$ cat config.mk
export PLATFORM = asap7
export DESIGN_NAME = tone_decoder_flat
export DESIGN_NICKNAME = d
export VERILOG_FILES = /design/src/rtl/tone_decoder_if.sv /design/src/rtl/tone_decoder.sv /design/src/flat_wrapper.sv
export SDC_FILE = /design/constraint.sdc
export NUM_CORES = 1
export LEC_CHECK = 0
export ABC_CLOCK_PERIOD_IN_PS = 310
export BUFFER_PORTS_ARGS = -buffer_cell BUFx4_ASAP7_75t_R
export CAP_MARGIN = 20
export CORE_ASPECT_RATIO = 0.75
export CORE_MARGIN = 1.5
export CORE_UTILIZATION = 54
export CORNER = BC
export CTS_CLUSTER_DIAMETER = 20
export DETAILED_ROUTE_END_ITERATION = 8
export PLACE_DENSITY = 0.78
export SLEW_MARGIN = 20
export SYNTH_ARGS = -nofsm -noshare
export SYNTH_HDL_FRONTEND = slang
export SYNTH_SLANG_ARGS = --single-unit
$ cat constraint.sdc
# times in ps, capacitances in fF
create_clock -name clk -period 310 [get_ports clk]
set_input_delay 15.5 -clock clk [delete_from_list [all_inputs] [get_ports clk]]
set_output_delay 15.5 -clock clk [all_outputs]
set_load 1 [all_outputs]
$ cat src/rtl/tone_decoder_if.sv
// Signal bundle between a tone source/monitor and tone_decoder.
// The slave side is the decoder; the master side drives the tone and reads the result.
interface tone_decoder_if #(
    parameter int unsigned CNT_W = 8
);
    logic [15:0]      ticks_per_milli;
    logic             tone_in;
    logic [2:0]       note;
    logic             note_valid;
    logic             silent;
    logic [CNT_W-1:0] freq_count;
    logic             gate_done;
    logic [7:0]       led;

    modport master (
        output ticks_per_milli,
        output tone_in,
        input  note,
        input  note_valid,
        input  silent,
        input  freq_count,
        input  gate_done,
        input  led
    );

    modport slave (
        input  ticks_per_milli,
        input  tone_in,
        output note,
        output note_valid,
        output silent,
        output freq_count,
        output gate_done,
        output led
    );
endinterface

$ cat src/rtl/tone_decoder.sv
// Tone tuner: counts rising edges of tone_in over a 100 ms gate, bins the count to a note.
// Define TONE_DECODER_GLITCH_FILTER_EN to insert a 3-sample majority filter after the synchroniser.
module tone_decoder #(
    parameter int unsigned STABLE_GATES = 2,
    parameter int unsigned SILENCE_MAX  = 3,
    parameter int unsigned CNT_W        = 8
) (
    input logic           clk,
    input logic           rst,
    tone_decoder_if.slave bus
);
    localparam int unsigned RUN_W = $clog2(STABLE_GATES + 1) + 1;
    localparam logic [CNT_W-1:0] CNT_MAX = {CNT_W{1'b1}};

    typedef enum logic [1:0] {StSilent, StAcquire, StLocked, StOor} state_e;

    state_e           state_q, state_d;
    logic [RUN_W-1:0] run_q, run_d;
    logic [2:0]       note_q, note_d;
    logic [CNT_W-1:0] freq_count_q;
    logic             gate_done_q;

    logic             sync1_q, sync2_q, level, prev_q, edge_q;
    logic [15:0]      presc_q, tpm_eff;
    logic [6:0]       ms_q;
    logic             ms_tick, gate_end;
    logic [CNT_W-1:0] cnt_q;

    // Input path: synchroniser, optional majority filter, registered rising-edge detect.
`ifdef TONE_DECODER_GLITCH_FILTER_EN
    logic hist1_q, hist2_q, filt_q;

    always_ff @(posedge clk) begin
        if (rst) begin
            hist1_q <= 1'b0;
            hist2_q <= 1'b0;
            filt_q  <= 1'b0;
        end else begin
            hist1_q <= sync2_q;
            hist2_q <= hist1_q;
            filt_q  <= (sync2_q & hist1_q) | (sync2_q & hist2_q) | (hist1_q & hist2_q);
        end
    end

    assign level = filt_q;
`else
    assign level = sync2_q;
`endif

    always_ff @(posedge clk) begin
        if (rst) begin
            sync1_q <= 1'b0;
            sync2_q <= 1'b0;
            prev_q  <= 1'b0;
            edge_q  <= 1'b0;
        end else begin
            sync1_q <= bus.tone_in;
            sync2_q <= sync1_q;
            prev_q  <= level;
            edge_q  <= level & ~prev_q;
        end
    end

    // Millisecond prescaler; >= lets a lowered ticks_per_milli end the ms immediately.
    assign tpm_eff  = (bus.ticks_per_milli == 16'd0) ? 16'd1 : bus.ticks_per_milli;
    assign ms_tick  = (presc_q >= tpm_eff - 16'd1);
    assign gate_end = ms_tick && (ms_q == 7'd99);

    always_ff @(posedge clk) begin
        if (rst) begin
            presc_q <= '0;
            ms_q    <= '0;
            cnt_q   <= '0;
        end else begin
            presc_q <= ms_tick ? 16'd0 : presc_q + 16'd1;
            if (ms_tick) begin
                ms_q <= gate_end ? 7'd0 : ms_q + 7'd1;
            end
            // An edge arriving on the gate-end cycle belongs to the next gate.
            if (gate_end) begin
                cnt_q <= edge_q ? CNT_W'(1) : '0;
            end else if (edge_q && (cnt_q != CNT_MAX)) begin
                cnt_q <= cnt_q + CNT_W'(1);
            end
        end
    end

    // Note binning of the count being closed out.
    int unsigned cnt_val;
    logic        is_silence, in_bin;
    logic [2:0]  bin_idx;

    always_comb begin
        cnt_val    = 32'(cnt_q);
        is_silence = (cnt_val <= SILENCE_MAX);
        in_bin     = 1'b1;
        bin_idx    = 3'd0;
        if (cnt_val >= 24 && cnt_val <= 27)      bin_idx = 3'd0;
        else if (cnt_val >= 28 && cnt_val <= 31) bin_idx = 3'd1;
        else if (cnt_val >= 32 && cnt_val <= 33) bin_idx = 3'd2;
        else if (cnt_val >= 34 && cnt_val <= 36) bin_idx = 3'd3;
        else if (cnt_val >= 37 && cnt_val <= 41) bin_idx = 3'd4;
        else if (cnt_val >= 42 && cnt_val <= 46) bin_idx = 3'd5;
        else if (cnt_val >= 47 && cnt_val <= 50) bin_idx = 3'd6;
        else if (cnt_val >= 51 && cnt_val <= 56) bin_idx = 3'd7;
        else                                     in_bin  = 1'b0;
    end

    always_comb begin
        state_d = state_q;
        run_d   = run_q;
        note_d  = note_q;
        if (gate_end) begin
            if (is_silence) begin
                state_d = StSilent;
                run_d   = '0;
            end else if (!in_bin) begin
                state_d = StOor;
                run_d   = '0;
            end else begin
                note_d = bin_idx;
                if ((state_q == StAcquire) && (bin_idx == note_q)) begin
                    run_d = run_q + RUN_W'(1);
                    if (32'(run_d) >= STABLE_GATES) begin
                        state_d = StLocked;
                    end
                end else if (!((state_q == StLocked) && (bin_idx == note_q))) begin
                    run_d   = RUN_W'(1);
                    state_d = (STABLE_GATES <= 1) ? StLocked : StAcquire;
                end
            end
        end
    end

    always_ff @(posedge clk) begin
        if (rst) begin
            state_q      <= StSilent;
            run_q        <= '0;
            note_q       <= 3'd0;
            freq_count_q <= '0;
            gate_done_q  <= 1'b0;
        end else begin
            state_q     <= state_d;
            run_q       <= run_d;
            note_q      <= note_d;
            gate_done_q <= gate_end;
            if (gate_end) begin
                freq_count_q <= cnt_q;
            end
        end
    end

    // Flags and LED decode straight from registered state, so they change with gate_done.
    always_comb begin
        bus.led = 8'h00;
        unique case (state_q)
            StSilent:  bus.led = 8'h00;
            StAcquire: bus.led = 8'h40;
            StOor:     bus.led = 8'h40;
            StLocked: begin
                case (note_q)
                    3'd0:    bus.led = 8'h39;
                    3'd1:    bus.led = 8'h5E;
                    3'd2:    bus.led = 8'h79;
                    3'd3:    bus.led = 8'h71;
                    3'd4:    bus.led = 8'h3D;
                    3'd5:    bus.led = 8'h77;
                    3'd6:    bus.led = 8'h7C;
                    default: bus.led = 8'hB9;
                endcase
            end
            default:   bus.led = 8'h00;
        endcase
    end

    assign bus.note       = note_q;
    assign bus.note_valid = (state_q == StLocked);
    assign bus.silent     = (state_q == StSilent);
    assign bus.freq_count = freq_count_q;
    assign bus.gate_done  = gate_done_q;
endmodule
$ cat src/flat_wrapper.sv
// flat-port wrapper written by rule: the top's interface ports become plain ports
module tone_decoder_flat 
#(
    parameter int unsigned STABLE_GATES = 2,
    parameter int unsigned SILENCE_MAX  = 3,
    parameter int unsigned CNT_W        = 8
)
  (clk, rst, bus_ticks_per_milli, bus_tone_in, bus_note, bus_note_valid, bus_silent, bus_freq_count, bus_gate_done, bus_led);
  tone_decoder_if #(.CNT_W(CNT_W)) bus_i ();
  input logic clk;
  input logic rst;
  input wire logic [$bits(bus_i.ticks_per_milli)-1:0] bus_ticks_per_milli;
  input wire logic [$bits(bus_i.tone_in)-1:0] bus_tone_in;
  output wire logic [$bits(bus_i.note)-1:0] bus_note;
  output wire logic [$bits(bus_i.note_valid)-1:0] bus_note_valid;
  output wire logic [$bits(bus_i.silent)-1:0] bus_silent;
  output wire logic [$bits(bus_i.freq_count)-1:0] bus_freq_count;
  output wire logic [$bits(bus_i.gate_done)-1:0] bus_gate_done;
  output wire logic [$bits(bus_i.led)-1:0] bus_led;
  assign bus_i.ticks_per_milli = bus_ticks_per_milli;
  assign bus_i.tone_in = bus_tone_in;
  assign bus_note = bus_i.note;
  assign bus_note_valid = bus_i.note_valid;
  assign bus_silent = bus_i.silent;
  assign bus_freq_count = bus_i.freq_count;
  assign bus_gate_done = bus_i.gate_done;
  assign bus_led = bus_i.led;
  tone_decoder #(.STABLE_GATES(STABLE_GATES), .SILENCE_MAX(SILENCE_MAX), .CNT_W(CNT_W)) u_core (.clk(clk), .rst(rst), .bus(bus_i));
endmodule
==> impl_metrics.ini <==
[power_and_ir_drop]
p_leak_nw = 45.9
ir_worst_vdd_mv = 2.50
power_density_nw_per_um2 = 7060

[clocking]
cts_buffers = 5
clock-root-buffer = BUFx4
cts_setup_buffers = 0
clockBufferDepth = 2
clk_latency_ps = 45
cts_sinks = 52
path_clk_slew_ps = 22
cts_resized = 0
cts_tree = built
htree_num_levels = 2

[critical_path]
cp.required_ps = 348
worstPathMaxFanout = 9
cp.arrival_ps = 338
regToRegStartpoint = u_core.presc_q[2]
cp_num_buf_inv = 1
crit_type = register to register
startpoint_type = register
crit_path_start = u_core.presc_q[2]
crit_chain = XOR2x2, AND2x2, OA211x2, AO221x1, AND4x1, AO211x2, AOI211x1, OR3x1, BUFx6f, XOR2x2, AND2x2
critPathCaptureType = register
slowest_delay_ps = 47
cpLargestDelayFamily = simple AND/OR/NAND/NOR gates
slowest_stage = DFFHQNx1

[placement]
hpwl_um = 879
place.gp.congestion = 0.544
place_area_um2 = 64.9
io_buffers = 40

[sta]
slew_headroom_pct = 70.0
finalMaxSlewViolations = 0
rsz0062_at_grt = no
finalSetupViolCount = 0
clock.fmax_mhz = 3330
worstMarginPinSlew_ps = 96.0
worst_hold_slack_ps = 6.35
period_minus_slack_ps = 300
finalCritPeriodShare_pct = 96.7
finalClockSkew_ps = 3.61
hold_violations = 0

[job]
maxCapViolations = 0

[global_routing]
use_m3_pct = 13.4
overflow = 0
grt_pass1_vias = 4006
grt_use_total_pct = 7.66
grt_pass1_wl_um = 1770
grt_max_degree = 18
m2_usage_pct = 20.2
top_usage_layer = M2
use_m4_pct = 2.02

[drt]
routed_wl_um = 1060
drt_iter0_drc = 80
ant_nets = 0
dr_wl_m3_um = 449
wl_m4_um = 104
drt-m2-wl_um = 477
route.detailed.drc = 0
vias = 4363
drt_pass1_iterations = 2
wl_per_cell_um = 1.74
vias_per_cell = 7.15

[final_layout]
drive_gt1_share_pct = 39.4
fillers = 507
multiInputGateArea_um2 = 35.4
seq_area_um2 = 15.2
layout_commonest_cell = BUFx3
area_delta_synth_final_pct = 18.5
final_nets = 564
final_cell_area_um2 = 66.0
layout_common_cells = BUFx3 (67), DFFHQNx1 (52), INVx1 (47), BUFx4 (45)
n_antenna_cell = 0

[die]
num_rows = 32
die_area_um2 = 174
die_w_um = 14.7
start_util_pct = 55.3
die-height_um = 11.8
ios = 41
coreArea_um2 = 101

[synth]
synth_area_leaders = DFFHQNx1 (27%), AND3x1 (5.5%), OR3x1 (5.5%)
synthDistinctLibCells = 45
postSynth.asyncResetShare_pct = 0
syn_nets = 478
yosysWarnings = 1
synth_top_cell_by_area = DFFHQNx1
syn-cell-area_um2 = 55.7
yosys_register_bits = 52
yosysTopAreaCellShare_pct = 27.2
ys_seq_area_share_pct = 27.2
syn_inst = 459
synth_flop_cell = DFFHQNx1
syn_area_per_cell_um2 = 0.121

[worst_hold_path]
min_path_type = primary input to register
hp-start = rst

[status]
outcome = finished, final reports clean
-- report_power, final --
group	switching [mW]	internal (mW)
combinational	0.0358	0.0371
sequential	0.00143	0.253
clock	0.0822	0.0562
-- final timing paths --
path	endpoint	slack, ps	depth (start not counted)
setup / recovery	u_core.ms_q[2]	10	11
hold / removal	u_core.state_q[1]	6	4
setup reg to reg	u_core.ms_q[2]	10	11
hold reg to reg	u_core.level	33	1
-- sequential cells by signal, summed over array words and instances (netlist names) --
register               flops
u_core.bus.freq_count      8
u_core.bus.gate_done       1
u_core.bus.note            3
u_core.cnt_q               8
u_core.edge_q              1
u_core.level               1
u_core.ms_q                7
u_core.presc_q            16
u_core.prev_q              1
u_core.run_q               3
u_core.state_q             2
u_core.sync1_q             1
-- metrics by stage --
stage	power, mW	setup TNS, ps	setup slack, ps	util (%)	std cells
after global placement	0.336	-137	-11.2	64.4	598
final	0.466	0	10.1	65.5	610
after floorplan	0.316	-410	-24.1	-	459
after CTS	0.467	0	13.0	65.5	610
after global routing	0.480	0	3.05	65.5	610
after detailed placement	0.337	-267	-16.0	64.4	598
-- routing by layer --
metal  vias up  share of wire (%)
M7           -                  0
M3         205                 42
M2        2342                 45
M4          28                9.8
M5           0                3.0
M1        1788                  -
M6           0                  0
-- synthesized netlist by cell type, types with 2 or more instances --
master / instances
AO32x1: 3
AOI21x1: 9
AND2x2: 20
AND3x1: 35
XNOR2x2: 8
OR4x1: 18
AOI221x1: 2
OA21x2: 12
OA31x2: 2
NAND3x1: 4
OR2x2: 12
OR5x1: 5
AND4x1: 9
XOR2x2: 4
OAI22x1: 4
AND2x4: 2
OAI21x1: 16
NOR3x1: 12
AO22x2: 5
AO21x1: 15
AND5x1: 3
OR3x1: 35
AO31x2: 3
INVx1: 47
OA211x2: 14
NOR2x1: 27
BUFx3: 2
AOI22x1: 2
AOI211x1: 3
DFFHQNx1: 52
BUFx6f: 4
AO211x2: 3
NAND2x1: 29
BUFx2: 27
-- cells by family after synthesis --
group                      share of synthesized area (%)
and+or+nand+nor                                     37.5
AOI/OAI and AO/OA                                   22.2
buffers and inverters                               9.40
DFF                                                 27.2
xor gates and xnor gates                            3.45
adders and majority gates                          0.236
-- final cells by class --
class / count / share of cell area, %
clock buffer: 7 / 1.13
clock inverter: 1 / 0.110
inverter: 48 / 3.22
multi-input combinational: 324 / 53.6
sequential: 52 / 23.0
tap: 64 / 2.83
timing repair buffer: 114 / 16.2
-- worst reg2reg max path: stages, from the launching register on --
cell and delay [ps]:
DFFHQNx1 47, XOR2x2 32, AND2x2 16, OA211x2 19, AO221x1 15, AND4x1 25
AO211x2 24, AOI211x1 27, OR3x1 31, BUFx6f 17, XOR2x2 27, AND2x2 14
-- timing repair --
action                                 CTS  global route
endpoints found under the hold margin    5             0
setup endpoints to repair                0             0
hold buffers                             4             0
Power figures use the tool's default switching activity.
